File: src/rtl/life_frame_scheduler_pkg.sv
// life_pkg: shared grid sizing, cell-address type and scheduler enums.
package life_pkg;
  localparam int GRID_W = 80;
  localparam int GRID_H = 60;
  localparam int CELLS = GRID_W * GRID_H;
  localparam int ADDR_W = $clog2(CELLS);
  typedef logic [ADDR_W-1:0] cell_addr_t;
  typedef enum logic [1:0] {SEED, WAIT, RUN, SWAP} state_e;
  typedef enum logic [1:0] {NONE, VGA, ENG} owner_e;
endpackage

File: src/rtl/life_frame_scheduler_if.sv
// life_frame_scheduler_if: all scheduler-facing signals; master is the scheduler side.
interface life_frame_scheduler_if
  import life_pkg::*;
();
  logic vsync_pulse, step_en, reseed, lfsr_bit, lfsr_adv;
  logic vga_req, vga_rvalid;
  cell_addr_t vga_addr;
  logic eng_start, eng_done, eng_req, eng_we, eng_wdata, eng_gnt, eng_rvalid;
  cell_addr_t eng_addr;
  logic mem_en, mem_we, mem_wdata, mem_rdata, rd_data;
  logic [ADDR_W:0] mem_addr;
  logic front_bank, busy;
  logic [15:0] gen_count;
  modport master (
    input vsync_pulse, step_en, reseed, lfsr_bit, vga_req, vga_addr, eng_done, eng_req,
          eng_we, eng_addr, eng_wdata, mem_rdata,
    output lfsr_adv, vga_rvalid, eng_start, eng_gnt, eng_rvalid, mem_en, mem_we, mem_addr,
           mem_wdata, rd_data, front_bank, gen_count, busy
  );
  modport slave (
    output vsync_pulse, step_en, reseed, lfsr_bit, vga_req, vga_addr, eng_done, eng_req,
           eng_we, eng_addr, eng_wdata, mem_rdata,
    input lfsr_adv, vga_rvalid, eng_start, eng_gnt, eng_rvalid, mem_en, mem_we, mem_addr,
          mem_wdata, rd_data, front_bank, gen_count, busy
  );
endinterface

File: src/rtl/life_frame_scheduler_mem_arbiter.sv
// life_mem_arbiter: VGA-first arbitration of the single-port cell RAM with a fixed 2-cycle read return.
module life_mem_arbiter
  import life_pkg::*;
(
  input  logic            clk,
  input  logic            rst,
  input  logic            vga_req_i,
  input  cell_addr_t      vga_addr_i,
  input  logic            eng_req_i,
  input  logic            eng_we_i,
  input  cell_addr_t      eng_addr_i,
  input  logic            eng_wdata_i,
  input  logic            run_i,
  input  logic            seed_i,
  input  cell_addr_t      seed_addr_i,
  input  logic            seed_bit_i,
  input  logic            front_bank_i,
  input  logic            mem_rdata_i,
  output logic            eng_gnt_o,
  output logic            seed_slot_o,
  output logic            mem_en_o,
  output logic            mem_we_o,
  output logic [ADDR_W:0] mem_addr_o,
  output logic            mem_wdata_o,
  output logic            rd_data_o,
  output logic            vga_rvalid_o,
  output logic            eng_rvalid_o
);
  owner_e tag_q, tag_d;
  logic en_d, we_d, wdata_d;
  logic [ADDR_W:0] addr_d;
  assign eng_gnt_o = eng_req_i & ~vga_req_i & run_i;
  assign seed_slot_o = seed_i & ~vga_req_i;
  // engine writes always target the back bank; all reads come from the front bank
  always_comb begin
    en_d = vga_req_i | eng_gnt_o | seed_slot_o;
    we_d = eng_gnt_o ? eng_we_i : seed_slot_o;
    wdata_d = eng_gnt_o ? eng_we_i & eng_wdata_i : seed_slot_o & seed_bit_i;
    addr_d = vga_req_i ? {front_bank_i, vga_addr_i}
           : eng_gnt_o ? {front_bank_i ^ eng_we_i, eng_addr_i}
           : seed_slot_o ? {front_bank_i, seed_addr_i} : '0;
    tag_d = vga_req_i ? VGA : (eng_gnt_o & ~eng_we_i) ? ENG : NONE;
  end
  always_ff @(posedge clk or posedge rst) begin
    if (rst) begin
      mem_en_o <= 1'b0;
      mem_we_o <= 1'b0;
      mem_addr_o <= '0;
      mem_wdata_o <= 1'b0;
      tag_q <= NONE;
      rd_data_o <= 1'b0;
      vga_rvalid_o <= 1'b0;
      eng_rvalid_o <= 1'b0;
    end else begin
      mem_en_o <= en_d;
      mem_we_o <= we_d;
      mem_addr_o <= addr_d;
      mem_wdata_o <= wdata_d;
      tag_q <= tag_d;
      rd_data_o <= mem_rdata_i;
      vga_rvalid_o <= tag_q == VGA;
      eng_rvalid_o <= tag_q == ENG;
    end
  end
endmodule

File: src/rtl/life_frame_scheduler.sv
// life_frame_scheduler: seeds the board, paces generations to vsync and swaps the display banks.
module life_frame_scheduler
  import life_pkg::*;
(
  input logic clk,
  input logic rst,
  life_frame_scheduler_if.master bus
);
  state_e state_q, state_d;
  cell_addr_t seed_cnt_q, seed_cnt_d;
  logic [15:0] gen_count_q, gen_count_d;
  logic front_bank_q, front_bank_d, pend_q, pend_d, start_q, start_d, adv_q, busy_q, seed_slot;
  life_mem_arbiter u_arb (
    .clk(clk), .rst(rst),
    .vga_req_i(bus.vga_req), .vga_addr_i(bus.vga_addr),
    .eng_req_i(bus.eng_req), .eng_we_i(bus.eng_we), .eng_addr_i(bus.eng_addr),
    .eng_wdata_i(bus.eng_wdata),
    .run_i(state_q == RUN), .seed_i(state_q == SEED), .seed_addr_i(seed_cnt_q),
    .seed_bit_i(bus.lfsr_bit), .front_bank_i(front_bank_q), .mem_rdata_i(bus.mem_rdata),
    .eng_gnt_o(bus.eng_gnt), .seed_slot_o(seed_slot),
    .mem_en_o(bus.mem_en), .mem_we_o(bus.mem_we), .mem_addr_o(bus.mem_addr),
    .mem_wdata_o(bus.mem_wdata), .rd_data_o(bus.rd_data),
    .vga_rvalid_o(bus.vga_rvalid), .eng_rvalid_o(bus.eng_rvalid)
  );
  always_comb begin
    state_d = state_q;
    seed_cnt_d = seed_cnt_q;
    gen_count_d = gen_count_q;
    front_bank_d = front_bank_q;
    pend_d = pend_q;
    start_d = 1'b0;
    case (state_q)
      SEED:
        if (bus.reseed) seed_cnt_d = '0;
        else if (seed_slot && seed_cnt_q == cell_addr_t'(CELLS - 1)) begin
          state_d = WAIT;
          seed_cnt_d = '0;
          gen_count_d = '0;
        end else if (seed_slot) seed_cnt_d = seed_cnt_q + 1'b1;
      WAIT:
        if (bus.reseed) state_d = SEED;
        else if (bus.vsync_pulse && bus.step_en) begin
          state_d = RUN;
          start_d = 1'b1;
        end
      RUN: begin
        pend_d = pend_q | bus.reseed;
        if (bus.eng_done) begin
          state_d = (pend_q | bus.reseed) ? SEED : SWAP;
          pend_d = 1'b0;
        end
      end
      SWAP:
        if (bus.reseed) state_d = SEED;
        else if (bus.vsync_pulse) begin
          front_bank_d = ~front_bank_q;
          gen_count_d = gen_count_q + 16'd1;
          state_d = bus.step_en ? RUN : WAIT;
          start_d = bus.step_en;
        end
    endcase
  end
  always_ff @(posedge clk or posedge rst) begin
    if (rst) begin
      state_q <= SEED;
      seed_cnt_q <= '0;
      gen_count_q <= '0;
      front_bank_q <= 1'b0;
      pend_q <= 1'b0;
      start_q <= 1'b0;
      adv_q <= 1'b0;
      busy_q <= 1'b0;
    end else begin
      state_q <= state_d;
      seed_cnt_q <= seed_cnt_d;
      gen_count_q <= gen_count_d;
      front_bank_q <= front_bank_d;
      pend_q <= pend_d;
      start_q <= start_d;
      adv_q <= seed_slot;
      busy_q <= state_d == SEED || state_d == RUN;
    end
  end
  assign bus.lfsr_adv = adv_q;
  assign bus.eng_start = start_q;
  assign bus.front_bank = front_bank_q;
  assign bus.gen_count = gen_count_q;
  assign bus.busy = busy_q;
endmodule

File: src/flat_wrapper.sv
// flat-port wrapper written by rule: the top's interface ports become plain ports
module life_frame_scheduler_flat import life_pkg::*;
  (clk, rst, bus_vsync_pulse, bus_step_en, bus_reseed, bus_lfsr_bit, bus_vga_req, bus_vga_addr, bus_eng_done, bus_eng_req, bus_eng_we, bus_eng_addr, bus_eng_wdata, bus_mem_rdata, bus_lfsr_adv, bus_vga_rvalid, bus_eng_start, bus_eng_gnt, bus_eng_rvalid, bus_mem_en, bus_mem_we, bus_mem_addr, bus_mem_wdata, bus_rd_data, bus_front_bank, bus_gen_count, bus_busy);
  life_frame_scheduler_if bus_i ();
  input logic clk;
  input logic rst;
  input wire logic [$bits(bus_i.vsync_pulse)-1:0] bus_vsync_pulse;
  input wire logic [$bits(bus_i.step_en)-1:0] bus_step_en;
  input wire logic [$bits(bus_i.reseed)-1:0] bus_reseed;
  input wire logic [$bits(bus_i.lfsr_bit)-1:0] bus_lfsr_bit;
  input wire logic [$bits(bus_i.vga_req)-1:0] bus_vga_req;
  input wire logic [$bits(bus_i.vga_addr)-1:0] bus_vga_addr;
  input wire logic [$bits(bus_i.eng_done)-1:0] bus_eng_done;
  input wire logic [$bits(bus_i.eng_req)-1:0] bus_eng_req;
  input wire logic [$bits(bus_i.eng_we)-1:0] bus_eng_we;
  input wire logic [$bits(bus_i.eng_addr)-1:0] bus_eng_addr;
  input wire logic [$bits(bus_i.eng_wdata)-1:0] bus_eng_wdata;
  input wire logic [$bits(bus_i.mem_rdata)-1:0] bus_mem_rdata;
  output wire logic [$bits(bus_i.lfsr_adv)-1:0] bus_lfsr_adv;
  output wire logic [$bits(bus_i.vga_rvalid)-1:0] bus_vga_rvalid;
  output wire logic [$bits(bus_i.eng_start)-1:0] bus_eng_start;
  output wire logic [$bits(bus_i.eng_gnt)-1:0] bus_eng_gnt;
  output wire logic [$bits(bus_i.eng_rvalid)-1:0] bus_eng_rvalid;
  output wire logic [$bits(bus_i.mem_en)-1:0] bus_mem_en;
  output wire logic [$bits(bus_i.mem_we)-1:0] bus_mem_we;
  output wire logic [$bits(bus_i.mem_addr)-1:0] bus_mem_addr;
  output wire logic [$bits(bus_i.mem_wdata)-1:0] bus_mem_wdata;
  output wire logic [$bits(bus_i.rd_data)-1:0] bus_rd_data;
  output wire logic [$bits(bus_i.front_bank)-1:0] bus_front_bank;
  output wire logic [$bits(bus_i.gen_count)-1:0] bus_gen_count;
  output wire logic [$bits(bus_i.busy)-1:0] bus_busy;
  assign bus_i.vsync_pulse = bus_vsync_pulse;
  assign bus_i.step_en = bus_step_en;
  assign bus_i.reseed = bus_reseed;
  assign bus_i.lfsr_bit = bus_lfsr_bit;
  assign bus_i.vga_req = bus_vga_req;
  assign bus_i.vga_addr = bus_vga_addr;
  assign bus_i.eng_done = bus_eng_done;
  assign bus_i.eng_req = bus_eng_req;
  assign bus_i.eng_we = bus_eng_we;
  assign bus_i.eng_addr = bus_eng_addr;
  assign bus_i.eng_wdata = bus_eng_wdata;
  assign bus_i.mem_rdata = bus_mem_rdata;
  assign bus_lfsr_adv = bus_i.lfsr_adv;
  assign bus_vga_rvalid = bus_i.vga_rvalid;
  assign bus_eng_start = bus_i.eng_start;
  assign bus_eng_gnt = bus_i.eng_gnt;
  assign bus_eng_rvalid = bus_i.eng_rvalid;
  assign bus_mem_en = bus_i.mem_en;
  assign bus_mem_we = bus_i.mem_we;
  assign bus_mem_addr = bus_i.mem_addr;
  assign bus_mem_wdata = bus_i.mem_wdata;
  assign bus_rd_data = bus_i.rd_data;
  assign bus_front_bank = bus_i.front_bank;
  assign bus_gen_count = bus_i.gen_count;
  assign bus_busy = bus_i.busy;
  life_frame_scheduler u_core (.clk(clk), .rst(rst), .bus(bus_i));
endmodule
File: config.mk
export PLATFORM = asap7
export DESIGN_NAME = life_frame_scheduler_flat
export DESIGN_NICKNAME = d
export VERILOG_FILES = /design/src/rtl/life_frame_scheduler_pkg.sv /design/src/rtl/life_frame_scheduler_if.sv /design/src/rtl/life_frame_scheduler_mem_arbiter.sv /design/src/rtl/life_frame_scheduler.sv /design/src/flat_wrapper.sv
export SDC_FILE = /design/constraint.sdc
export NUM_CORES = 1
export LEC_CHECK = 0
export BUFFER_PORTS_ARGS = -buffer_cell BUFx4_ASAP7_75t_R
export CORE_MARGIN = 1.2
export CORE_UTILIZATION = 30
export CORNER = WC
export CTS_BUF_LIST = BUFx2_ASAP7_75t_R BUFx4_ASAP7_75t_R BUFx8_ASAP7_75t_R
export DETAILED_ROUTE_END_ITERATION = 8
export SETUP_SLACK_MARGIN = 20.0
export SYNTH_ARGS = -nofsm -noshare
export SYNTH_HDL_FRONTEND = slang
export SYNTH_SLANG_ARGS = --single-unit
File: constraint.sdc
# times in ps, capacitances in fF
create_clock -name clk -period 468 [get_ports clk]
set_input_delay 0 -clock clk [delete_from_list [all_inputs] [get_ports clk]]
set_output_delay 0 -clock clk [all_outputs]
set_load 2 [all_outputs]
* After elaboration in Yosys (flattened, before gate mapping) *
Cells that the tools add are included.

storage, ports and cells
  memory bits (read-only) = 0
  latch bits = 0
  memories kept = 0
  bits in registers = 58
  input bits = 38
  output and inout port bits = 41
  bits in writable memories = 0

cells by class
  reduce and logical (&&, ||, !) cells = 10
  $mul = 0
  muxes and demuxes = 31
  equal/unequal tests = 11
  bitwise operators = 14
  shift operators = 0
  $lt $le $gt $ge = 0
  divide/modulo/power cells = 0
  add/subtract/negate cells = 2

operators with widths
  cell                                                                      count
  16-bit two-way mux                                                        4
  14-bit two-way mux                                                        3
  13-bit two-way mux                                                        3
  16-bit one-hot mux with 2 select lines                                    1
  2-bit two-way mux                                                         11
  16-bit by 1-bit adder with 16-bit output (second input constant)          1
  13-bit by 1-bit adder with 13-bit output (second input constant)          1
  13-bit equality test (second input constant)                              1
  2-bit equality test (second input constant)                               4
  2-bit one-hot mux with 4 select lines                                     1
  1-bit two-way mux                                                         7
  1-bit AND                                                                 6
  2-bit inequality test (second input constant)                             3
  5-bit AND reduction                                                       1
  2-bit by 1-bit equality test with 1-bit output (second input constant)    2
  2-bit logical NOT                                                         2
  1-bit NOT                                                                 4
  1-bit bitwise OR                                                          3
  3-bit AND reduction                                                       1
  3-bit nonzero test                                                        1
  1-bit logical AND                                                         2
  2-bit by 1-bit inequality test with 1-bit output (second input constant)  1
  1-bit one-hot mux with 2 select lines                                     1
  2-bit AND reduction                                                       1
  3 further kinds                                                           3

* Depth between registers and ports, before layout *
Gate-level depths: netlist of run 1.

  depth after elaboration = 8
  mapped depth = 9
  gate-level depth less buffers = 6

* Cells and area by module *
Synthesis of run 1 repeated with hierarchy kept, for this count alone.

unflattened totals
  cells, all modules = 310
  area total of the unflattened synthesis = 45.329 um^2

by module, submodules not included
  module                cells an instance  area an instance (um^2)  times used
  life_frame_scheduler  231                31.245                   1
  life_mem_arbiter      79                 14.084                   1

* Worst setup path after synthesis of run 1 *
OpenSTA, ideal clock, no wires.

  kind = reg-to-reg
  from = reg u_core.seed_cnt_q[2]
  to = reg u_core.gen_count_q[11], in the netlist u_core.bus.gen_count[11]
  buffers on the path = 2
  data required time = 454.9 ps
  setup time = 13.1 ps
  arrival = 449.9 ps
  cell stages (with the launch flop) = 8
  setup slack = 5.0 ps
  period minus slack after synthesis = 463.0 ps
  path through = DFFASRHQNx1 > OR4x1 > OR3x1 > OR4x1 > BUFx6f > OA21x2 > BUFx6f > AO221x1

on the way
  longest elaborated chain between the ends = 4

RTL lines
  element                                                            RTL line                    RTL
  start: declaration                                                 life_frame_scheduler.sv:10  cell_addr_t seed_cnt_q, seed_cnt_d;
  start signal: assignment                                           life_frame_scheduler.sv:75  seed_cnt_q <= seed_cnt_d;
  13-bit equality test                                               life_frame_scheduler.sv:35  else if (seed_slot && seed_cnt_q == cell_addr_t'(CELLS - 1)) begin
  1-bit logical AND                                                  life_frame_scheduler.sv:35
  2-bit by 1-bit inequality test with 1-bit output (no source line)  -
  5-bit AND reduction (no source line)                               -
  end signal: assignment                                             life_frame_scheduler.sv:76  gen_count_q <= gen_count_d;
  end: declaration                                                   life_frame_scheduler.sv:11  logic [15:0] gen_count_q, gen_count_d;

Every way passes these cells.
A chain may end at the register's enable or synchronous reset.

* Final worst setup path of run 1 *
  from = reg u_core.gen_count_q[3], in the netlist u_core.bus.gen_count[3]
  to = reg u_core.gen_count_q[13], in the netlist u_core.bus.gen_count[13]

on the way
  longest elaborated chain between the ends = 4

RTL lines
  element                                   RTL line                    RTL
  16-bit by 1-bit adder with 16-bit output  life_frame_scheduler.sv:57  gen_count_d = gen_count_q + 16'd1;
  16-bit two-way mux                        life_frame_scheduler.sv:55  else if (bus.vsync_pulse) begin
  16-bit two-way mux                        life_frame_scheduler.sv:54  if (bus.reseed) state_d = SEED;
  16-bit one-hot mux with 2 select lines    life_frame_scheduler.sv:32  case (state_q)

Every way passes these cells. The select of a mux whose other input is x is not followed.

==> metrics.md, run 1 <==
| Metric | Value |
|---|---|
| Sequential area share after synthesis | `about half` |
| Outcome | `complete, no violations` |
| Overall Power | `around 200 uW` |
| Final hold vios | `0` |
| Routed len/inst | `1.66 um` |
| Largest net degree at the start of global routing | `52` |
| Chip Height | `about 14 um` |
| Root buf cell | `BUFx4` |
| DRT Pass-1 Iters | `4` |
| First-pass GRT wire length | `about 1600 um` |
| M2 Usage GRT | `13.0%` |
| Mapped cell area | `between 40 and 50 sq um` |
| RePlAce Congestion | `between 0.5 and 0.6` |
| 1st-iter DRT viols | `around 120` |
| Max frequency | `~2.3 GHz` |
| Async SR Flop Fraction | `100%` |
| Top-count cell post-synth | `INVx1` |
| Tmin final | `about 430 ps` |
| CTS H-tree depth | `3` |
| CTS Buf Count | `9` |
| Tot GR Track Use | `approximately 6%` |
| Hold Path End | `u_core.u_arb.tag_q[0]` |
| Flop pwr share | `approximately two fifths` |
| Pwr Density | `~3200 nW/um^2` |
| CTS tree | `built` |
| Via count | `~3,600` |
| NetSw | `between 60 and 70 uW` |
| Die area | `roughly 210 sq um` |
| Port bufs | `between 70 and 80` |
| IO Count | `79` |
| Worst Skew | `about 5.3 ps` |
| Startpoint Class | `flip-flop` |
| Synth warn | `1` |
| Static Leakage | `0.705 uW` |
| M3 GRT Util | `11.8%` |
| Slew @ Worst Pin | `~250 ps` |
| FF-to-FF setup slack | `35 ps` |
| Setup TNS | `0 ps` |
| Crit path arrival time | `around 490 ps` |
| Antenna Cells | `0` |
| Grt ovf | `0` |
| Residual DRC count | `0` |
| Final Max Tran Viols | `0` |
| Peak VDD IR | `roughly 1.0 mV` |
| Crit. End Element | `flip-flop` |
| Clock Latency Late Sink | `between 80 and 90 ps` |
| Relative slew slack | `20.5%` |
| Hpwl dp | `745 um` |
| WP data required | `about 530 ps` |
| Routed Antenna Nets | `0` |
| Core Util, Final | `~45%` |
| FF-to-FF Start | `u_core.bus.gen_count[3]` |
| FF-to-FF End | `u_core.bus.gen_count[13]` |
| Most frequent cells after synthesis | `65 x INVx1, 58 x DFFASRHQNx1, 20 x BUFx2, 18 x AND2x2, 15 x OR3x1` |
| Drt via density | `about 5.8` |
| Gr busiest metal | `M2` |
| Vias in the first global route | `approximately 3,400` |
| Crit-path max FO | `5` |
| RSZ-0062 raised after global routing | `false` |
| Period utilization | `around 93%` |
| Share of layout cells above drive strength 1 | `between 40% and 50%` |
| Internal Power | `about 140 uW` |
| Combinational Power Share | `20.6%` |
| Clock group share of total power | `a little under 40%` |
| M4 GRT Util | `roughly 1.7%` |
| Synth area leader | `DFFASRHQNx1` |
| Yosys cell types | `28` |
| Area of the multi-input gates | `approximately 17 sq um` |
| Yosys reg bits | `58` |
| Sw frac | `~32%` |
| Final setup vio count | `0` |
| Flip-flop and latch area | `~22 sq um` |
| Initial core utilization | `30.7%` |
| Hold Crit Class | `in -> reg` |
| Hold Crit Depth | `3` |
| Core Rows | `44` |
| WL final | `roughly 1000 um` |
| Cells after synthesis | `302` |
| Clock buffer depth | `2` |
| Crit Path Class | `reg -> reg` |
| Post-synth top area share | `around half` |
| Clock transition at path regs | `approximately 32 ps` |
| Maxcap violations | `0` |
| Primary FF master, synth | `DFFASRHQNx1` |
| FILL cells | `722` |
| Hold_ws | `roughly 3.1 ps` |
| Mean Syn Cell Area | `between 0.1 and 0.15 sq um` |
| Die Wd | `approximately 14 um` |
| FF-to-FF path depth | `5` |
| P&R area growth vs syn | `45.2%` |
| Post-layout nets | `around 560` |
| Min-delay src | `bus_vga_req` |
| Synth top area cells | `DFFASRHQNx1 50%, INVx1 6.5%, AO222x2 4.8%` |
| Core area | `142 sq um` |
| CTS sink count | `between 50 and 60` |
[flip-flops by register name, summed over array words and instances (netlist names), 2 cells and up]
name,count
u_core.bus.gen_count,16
u_core.u_arb.mem_addr_o,14
u_core.seed_cnt_q,13
u_core.state_q,2
u_core.u_arb.tag_q,2
[final cells by class]
| cell class | instances | area share (%) |
|---|---|---|
| Clock buffer | 9 | 1.45 |
| Clock inverter | 7 | 0.849 |
| Inverter | 65 | 4.52 |
| Multi-Input combinational cell | 156 | 27.0 |
| Sequential cell | 58 | 34.6 |
| Tap cell | 88 | 4.04 |
| Tie cell | 58 | 3.99 |
| Timing Repair Buffer | 173 | 23.6 |
[routing by layer]
metal / share of wire, % / wire [um]
M4: 7.7 / 79
M6: 0 / 0
M3: 48 / 486
M5: 6.8 / 70
M7: 0 / 0
M2: 38 / 386
[worst max-delay path: stages, from the launching register on]
cell	delay (ps)
DFFASRHQNx1	96
OR5x1	93
OR5x1	101
OR3x1	59
OAI21x1	20
OA21x2	35
[power by group through the flow]
stage / registers, uW / clock network, uW / logic [uW]
global placement: 84.1 / 0 / 32.4
detailed placement: 84.2 / 0 / 32.5
CTS: 82.1 / 78.8 / 41.2
finish: 82.1 / 77.5 / 41.3
floorplan: 84.3 / 0 / 18.0
global route: 82.3 / 82.6 / 43.5
[cells in the final DEF (no fill, tap or decap), types with 2 or more instances in the layout]
master	count
BUFx2	93
BUFx4	87
INVx1	64
DFFASRHQNx1	58
TIEHIx1	58
AND2x2	18
OR3x1	15
OR2x2	12
AO222x2	12
OR4x1	11
AND3x1	10
NOR2x1	9
NAND2x1	8
XNOR2x2	8
OA21x2	8
OAI21x1	8
AO21x1	7
AO221x1	7
AO32x1	7
OR5x1	4
AND4x1	3
INVx3	3
NOR3x1	2
INVx4	2
INVx2	2
[repair_timing]
item | CTS | global route
gates resized for setup | 1 | 0
setup endpoints to repair | 1 | 2
gates cloned | 0 | 0
hold buffers | 76 | 1
endpoints found under the hold margin | 74 | 5
setup buffers | 3 | 1
[kinds of logic (layout without fill, tap and decap cells)]
family / count (synthesis) / after routing / synth area share (%)
buffers and inverters: 87 / 254 / 10.5
xor gates and xnor gates: 8 / 8 / 2.93
DFF: 58 / 58 / 50.2
and+or+nand+nor: 93 / 93 / 19.7
AOI/OAI and AO/OA: 55 / 55 / 16.6
other: 1 / 58 / 0.100
[through the flow]
step                worst slack [ps]  instance area [sq um]  std cells
finish                          35.0                   63.5        614
global route                    24.9                   63.5        614
CTS                             28.7                   63.4        612
detailed placement              32.8                   56.1        517
global placement                38.3                   56.1        517
floorplan                       5.96                   46.3        359
[worst max-delay path by stage]
| stage | start | to | slack [ps] | cells after the start |
|---|---|---|---|---|
| after floorplan | u_core.seed_cnt_q[2] | u_core.bus.gen_count[11] | 6 | 7 |
| after global placement | u_core.seed_cnt_q[4] | u_core.state_q[0] | 38 | 6 |
| after detailed placement | u_core.seed_cnt_q[4] | u_core.state_q[0] | 33 | 6 |
| after CTS | u_core.seed_cnt_q[4] | u_core.bus.gen_count[9] | 29 | 6 |
| after global routing | u_core.bus.gen_count[4] | u_core.bus.gen_count[13] | 25 | 5 |
| final | u_core.bus.gen_count[3] | u_core.bus.gen_count[13] | 35 | 5 |
(Power assumes the default switching activity.)
==> inputs of run 2 (changes only) <==
--- a/config.mk
+++ b/config.mk
@@ -11,6 +11,7 @@
 export CORNER = WC
 export CTS_BUF_LIST = BUFx2_ASAP7_75t_R BUFx4_ASAP7_75t_R BUFx8_ASAP7_75t_R
 export DETAILED_ROUTE_END_ITERATION = 8
+export RECOVER_POWER = 50
 export SETUP_SLACK_MARGIN = 20.0
 export SYNTH_ARGS = -nofsm -noshare
 export SYNTH_HDL_FRONTEND = slang
==> run 2 against run 1 <==
- utilization hardly changed
- wire length stayed put
- highest routed layer unchanged
- the flow now finishes with violations (max-slew violations)
- register-to-register slack hardly changed
- die area stayed put
- maximum frequency stayed put
- clock-buffer cell count stayed put
==> metrics.md, run 2 (same netlist as run 1, synthesis figures left out) <==
| Metric | Value |
|---|---|
| Slew @ Worst Pin | `680 ps (was 254 ps)` |
| Hpwl dp | `745 um (unchanged)` |
| Internal Power | `135 uW (about the same)` |
| Hold_ws | `3.32 ps (was 3.08 ps)` |
| IO Count | `79 (unchanged)` |
| Final setup vio count | `0 (unchanged)` |
| Outcome | `complete, but fails checks (was complete, no violations)` |
| Static Leakage | `0.704 uW (was 0.705 uW)` |
| Routed len/inst | `1.66 um (unchanged)` |
| Initial core utilization | `30.7% (unchanged)` |
| Final worst setup slack | `35.0 ps (unchanged)` |
| Clock transition at path regs | `32 ps (about the same)` |
| Period utilization | `92.5% (unchanged)` |
| Crit-path max FO | `5 (unchanged)` |
| Core area | `142 sq um (unchanged)` |
| Tmin final | `433 ps (unchanged)` |
| Via count | `3,584 (unchanged)` |
| Tot GR Track Use | `6.07% (unchanged)` |
| CTS Buf Count | `9 (unchanged)` |
| Port bufs | `78 (unchanged)` |
| CTS H-tree depth | `3 (unchanged)` |
| RSZ-0062 raised after global routing | `false (unchanged)` |
| Crit Path Class | `reg -> reg (unchanged)` |
| Grt ovf | `0 (unchanged)` |
| Clock group share of total power | `38.6% (about the same)` |
| Place WS | `32.8 ps (unchanged)` |
| Chip Height | `14.5 um (unchanged)` |
| Drt via density | `5.84 (unchanged)` |
| Startpoint Class | `flip-flop (unchanged)` |
| Root buf cell | `BUFx4 (unchanged)` |
| Crit path arrival time | `494 ps (about the same)` |
| CTS sink count | `58 (unchanged)` |
| Pwr Density | `3160 nW/um^2 (about the same)` |
| Maxcap violations | `0 (unchanged)` |
| Sw frac | `32.3% (about the same)` |
| Setup TNS | `0 ps (unchanged)` |
| Max reg flops | `16 (unchanged)` |
| 1st-iter DRT viols | `116 (unchanged)` |
| Violated checks | `max-slew violations` |
| Most frequent cells in the layout | `94 x BUFx2, 86 x BUFx4, 65 x INVx1 (was 93 x BUFx2, 87 x BUFx4, 64 x INVx1)` |
| Routed Antenna Nets | `0 (unchanged)` |
| Clock buffer depth | `2 (unchanged)` |
| P&R area growth vs syn | `45.1% (was 45.2%)` |
| Core Rows | `44 (unchanged)` |
| Relative slew slack | `-113% (was 20.5%)` |
| Clock Latency Late Sink | `89 ps (about the same)` |
| FILL cells | `724 (was 722)` |
| Residual DRC count | `0 (unchanged)` |
| DRT Pass-1 Iters | `4 (unchanged)` |
| Die Wd | `14.5 um (unchanged)` |
| WL final | `1020 um (unchanged)` |
| Hold Crit Class | `in -> reg (unchanged)` |
| First-pass GRT wire length | `1640 um (unchanged)` |
| Die area | `210 sq um (unchanged)` |
| RePlAce Congestion | `0.561 (unchanged)` |
| Worst Skew | `5.29 ps (unchanged)` |
| Max frequency | `2.31 GHz (unchanged)` |
| Commonest non-fill, non-tap cell in the layout | `BUFx2 (unchanged)` |
| WP data required | `529 ps (about the same)` |
| Final hold vios | `0 (unchanged)` |
| Antenna Cells | `0 (unchanged)` |
| Vias in the first global route | `3,399 (unchanged)` |
| Post-layout nets | `559 (unchanged)` |
| Combinational Power Share | `20.5% (was 20.6%)` |
| Final Max Tran Viols | `52 (was 0)` |
| Largest net degree at the start of global routing | `52 (unchanged)` |
| NetSw | `64.9 uW (was 65.0 uW)` |
| Crit. End Element | `flip-flop (unchanged)` |
| Share of layout cells above drive strength 1 | `47.7% (was 47.9%)` |
| CTS tree | `built (unchanged)` |
| Core Util, Final | `44.6% (about the same)` |
| Flop pwr share | `40.9% (about the same)` |
| Peak VDD IR | `1.00 mV (about the same)` |
==> run 2: cell count changes in the layout (fill, tap and decap cells not counted) <==
cell / previous run / this run
BUFx2: 93 / 94
INVx3: 3 / 2
BUFx4: 87 / 86
INVx1: 64 / 65
==> run 2: area by class of cell <==
type / count / area (sq um) / share of cell area (%)
repair buffers: 173 / 14.9 / 23.5
tie cells: 58 / 2.54 / 4.00
multi-input cells: 156 / 17.1 / 27.0
inverters: 65 / 2.84 / 4.48
flip-flops and latches: 58 / 22.0 / 34.6
well taps: 88 / 2.57 / 4.04
clock buffers: 9 / 0.919 / 1.45
clock inverters: 7 / 0.539 / 0.850
==> run 2: routing by layer <==
layer / global-route usage, % / routed length, um / up-vias
M3: 11.8 / 486 / 199
M7: 0 / 0 / -
M2: 13.0 / 386 / 1924
M1: - / - / 1394
M5: 3.28 / 70 / 0
M4: 1.73 / 79 / 67
M6: 0 / 0 / 0
==> run 2: final timing paths <==
| path | startpoint | endpoint | slack [ps] | cells past startpoint |
|---|---|---|---|---|
| worst max-delay path | u_core.bus.gen_count[3] | u_core.bus.gen_count[13] | 35 | 5 |
| worst min-delay path | bus_eng_we | u_core.u_arb.tag_q[1] | 3 | 5 |
| worst max register to register | u_core.bus.gen_count[3] | u_core.bus.gen_count[13] | 35 | 5 |
| worst min register to register | u_core.u_arb.tag_q[1] | u_core.u_arb.eng_rvalid_o | 78 | 1 |
| max in group asynchronous | rst | u_core.bus.gen_count[7] | 56 | 5 |
| min in group asynchronous | rst | u_core.u_arb.rd_data_o | 149 | 4 |
==> run 2: critical path, stage by stage (launching register included) <==
cell and delay, ps:
DFFASRHQNx1 96, OR5x1 93, OR5x1 101, OR3x1 59, OAI21x1 20, OA21x2 35
==> run 2: through the flow <==
| stage | instances | power [uW] | area [sq um] |
|---|---|---|---|
| after floorplan | 359 | 102 | 46.3 |
| after global placement | 517 | 116 | 56.1 |
| after detailed placement | 517 | 117 | 56.1 |
| after CTS | 612 | 202 | 63.4 |
| after global routing | 614 | 208 | 63.5 |
| final | 614 | 201 | 63.5 |
==> run 2: power by group through the flow <==
stage | Clock [uW] | Sequential (uW) | Combinational [uW]
after global routing | 82.6 | 82.4 | 43.4
final | 77.5 | 82.2 | 41.2
after CTS | 78.8 | 82.1 | 41.2
after global placement | 0 | 84.1 | 32.4
after detailed placement | 0 | 84.2 | 32.5
after floorplan | 0 | 84.3 | 18.0
==> run 2: timing repair <==
action / in CTS / in global routing
endpoints found under the setup margin: 1 / 2
hold buffers: 76 / 1
cloned: 0 / 0
resized for setup: 1 / 0
endpoints found under the hold margin: 74 / 5
setup buffers: 3 / 1
==> inputs of run 3 (changes only) <==
--- a/config.mk
+++ b/config.mk
@@ -6,7 +6,7 @@
 export NUM_CORES = 1
 export LEC_CHECK = 0
 export BUFFER_PORTS_ARGS = -buffer_cell BUFx4_ASAP7_75t_R
-export CORE_MARGIN = 1.2
+export CORE_ASPECT_RATIO = 1.1
 export CORE_UTILIZATION = 30
 export CORNER = WC
 export CTS_BUF_LIST = BUFx2_ASAP7_75t_R BUFx4_ASAP7_75t_R BUFx8_ASAP7_75t_R
==> run 3 against run 2 <==
- the run still ends with max-slew violations unresolved
- worst hold slack improved by 1.4 ps
- largest power group unchanged
- sequential cell count is the same
- clock power grew 0.6%
- non-clock buffer count did not move
- final cell count grew 0.65%
- highest routed layer unchanged
==> metrics.md, run 3 (same netlist as run 1, synthesis figures left out) <==
| Metric | Value |
|---|---|
| DRT Pass-1 Iters | `4 (unchanged)` |
| Crit path launch | `u_core.bus.gen_count[4] (was u_core.bus.gen_count[3])` |
| Antenna Cells | `0 (unchanged)` |
| Hold Crit Depth | `5 (unchanged)` |
| Root buf cell | `BUFx4 (unchanged)` |
| Placed instance count | `522 (was 517)` |
| Outcome | `complete, but fails checks (unchanged)` |
| M2 wire length | `395 um (was 386 um)` |
| Worst path top cell family by delay | `simple AND/OR/NAND/NOR gates (unchanged)` |
| Hold_ws | `4.71 ps (was 3.32 ps)` |
| Worst Skew | `5.91 ps (was 5.29 ps)` |
| Flip-flop and latch area | `22.0 sq um (unchanged)` |
| Uppermost layer routed | `M5 (unchanged)` |
| FF-to-FF path depth | `5 (unchanged)` |
| Relative slew slack | `-104% (was -113%)` |
| Most frequent cells in the layout | `93 x BUFx2, 86 x BUFx4, 65 x INVx1 (was 94 x BUFx2, 86 x BUFx4, 65 x INVx1)` |
| Tmin final | `437 ps (was 433 ps)` |
| First-pass GRT wire length | `1640 um (about the same)` |
| Vias in the first global route | `3,445 (was 3,399)` |
| Hpwl dp | `729 um (was 745 um)` |
| Final setup vio count | `0 (unchanged)` |
| Final non-filler cell total | `618 (was 614)` |
| Place WS | `31.7 ps (was 32.8 ps)` |
| WP data required | `527 ps (was 529 ps)` |
| Die area | `198 sq um (was 210 sq um)` |
| Residual DRC count | `0 (unchanged)` |
| Share of layout cells above drive strength 1 | `47.5% (was 47.7%)` |
| Chip Height | `14.7 um (was 14.5 um)` |
| Core Rows | `46 (was 44)` |
| P&R area growth vs syn | `45.3% (was 45.1%)` |
| Setup TNS | `0 ps (unchanged)` |
| Critical-path top delay cell | `OR5x1 (unchanged)` |
| WL M3 | `483 um (was 486 um)` |
| Min-delay src | `bus_reseed (was bus_eng_we)` |
| Hold Path End | `u_core.state_q[0] (was u_core.u_arb.tag_q[1])` |
| Clock transition at path regs | `31 ps (was 32 ps)` |
| FF-to-FF setup slack | `31 ps (was 35 ps)` |
| Hold Crit Class | `in -> reg (unchanged)` |
| Crit. End Element | `flip-flop (unchanged)` |
| Initial core utilization | `30.8% (was 30.7%)` |
| Crit Path Class | `reg -> reg (unchanged)` |
| WL final | `1010 um (was 1020 um)` |
| CTS tree | `built (unchanged)` |
| Final worst setup slack | `31.2 ps (was 35.0 ps)` |
| Routed Antenna Nets | `0 (unchanged)` |
| Clock Latency Late Sink | `89 ps (about the same)` |
| FF-to-FF Start | `u_core.bus.gen_count[4] (was u_core.bus.gen_count[3])` |
| FF-to-FF End | `u_core.bus.gen_count[13] (unchanged)` |
| Crit-path max FO | `5 (unchanged)` |
| M4 wire len | `76 um (was 79 um)` |
| Drt via density | `5.89 (was 5.84)` |
| Max incr delay on CP | `101 ps (about the same)` |
| Crit path arrival time | `496 ps (was 494 ps)` |
| Tot GR Track Use | `6.52% (was 6.07%)` |
| Crit-path cells | `OR5x1 -> OR5x1 -> OR3x1 -> OAI21x1 -> OA21x2 (unchanged)` |
| RSZ-0062 raised after global routing | `false (unchanged)` |
| CTS H-tree depth | `3 (unchanged)` |
| CTS Buf Count | `9 (unchanged)` |
| Area post-placement | `56.3 sq um (was 56.1 sq um)` |
| RePlAce Congestion | `0.560 (was 0.561)` |
| Commonest non-fill, non-tap cell in the layout | `BUFx2 (unchanged)` |
| Die Wd | `13.5 um (was 14.5 um)` |
| IO Count | `79 (unchanged)` |
| Startpoint Class | `flip-flop (unchanged)` |
| Core area | `142 sq um (about the same)` |
| Port bufs | `78 (unchanged)` |
| Static Leakage | `0.706 uW (was 0.704 uW)` |
| Period utilization | `93.3% (was 92.5%)` |
| 1st-iter DRT viols | `80 (was 116)` |
| Max reg flops | `16 (unchanged)` |
| FILL cells | `758 (was 724)` |
| Buf+Inv Stages, Crit Path | `0 (unchanged)` |
| Peak VDD IR | `1.01 mV (was 1.00 mV)` |
| Slew @ Worst Pin | `653 ps (was 680 ps)` |
| Maxcap violations | `0 (unchanged)` |
| Area of the multi-input gates | `17.1 sq um (about the same)` |
| Post-layout nets | `559 (unchanged)` |
| Post-route cell area | `63.6 sq um (was 63.5 sq um)` |
| Max frequency | `2.29 GHz (was 2.31 GHz)` |
| Clock buffer depth | `2 (unchanged)` |
| Final Max Tran Viols | `51 (was 52)` |
| Resize count post-CTS | `0 (was 1)` |
| Routed len/inst | `1.63 um (was 1.66 um)` |
| Pwr Density | `3170 nW/um^2 (was 3160 nW/um^2)` |
| CP dominant cell by count | `OR5x1 (unchanged)` |
| Violated checks | `max-slew violations (unchanged)` |
| Grt ovf | `0 (unchanged)` |
| Final hold vios | `0 (unchanged)` |
| CTS sink count | `58 (unchanged)` |
| Largest net degree at the start of global routing | `51 (was 52)` |
| Via count | `3,639 (was 3,584)` |
[run 3: routing by layer]
| layer | vias up | global-route usage, % |
|---|---|---|
| M1 | 1394 | - |
| M5 | 0 | 2.92 |
| M3 | 216 | 12.5 |
| M6 | 0 | 0 |
| M4 | 57 | 1.77 |
| M2 | 1972 | 14.9 |
| M7 | - | 0 |
[run 3: what timing repair did]
item	4_1_cts	5_1_grt
hold endpoints to repair	73	1
hold buffers	76	1
setup endpoints to repair	0	24
setup buffers	0	3
[run 3: worst max path at each step]
stage	cells past startpoint	slack [ps]	end
floorplan	7	6	u_core.bus.gen_count[11]
global placement	6	38	u_core.seed_cnt_q[0]
detailed placement	6	32	u_core.state_q[0]
CTS	6	26	u_core.bus.gen_count[9]
global route	5	21	bus_eng_gnt
finish	5	31	u_core.bus.gen_count[13]
[run 3: metrics by stage]
step           util [%]  total power (uW)
2_1_floorplan         -               102
5_1_grt            44.7               209
3_5_place_dp       39.6               117
6_report           44.7               201
3_3_place_gp       39.6               116
4_1_cts            44.5               202
[run 3: cell type report]
class	instances	area share (%)
clock inverter	6	0.596
tap	92	4.22
tie	58	3.99
inverter	65	4.47
sequential	58	34.6
clock buffer	10	1.72
timing repair buffer	173	23.4
multi-input combinational	156	27.0
[run 3: worst min-delay path: stages]
cell	delay [ps]
BUFx2	19
BUFx2	23
BUFx4	34
BUFx2	28
NOR2x1	14
[run 3: report_power, final]
part / switching [uW] / internal (uW)
clock: 42.3 / 35.7
combinational: 17.5 / 23.2
sequential: 2.09 / 80.0
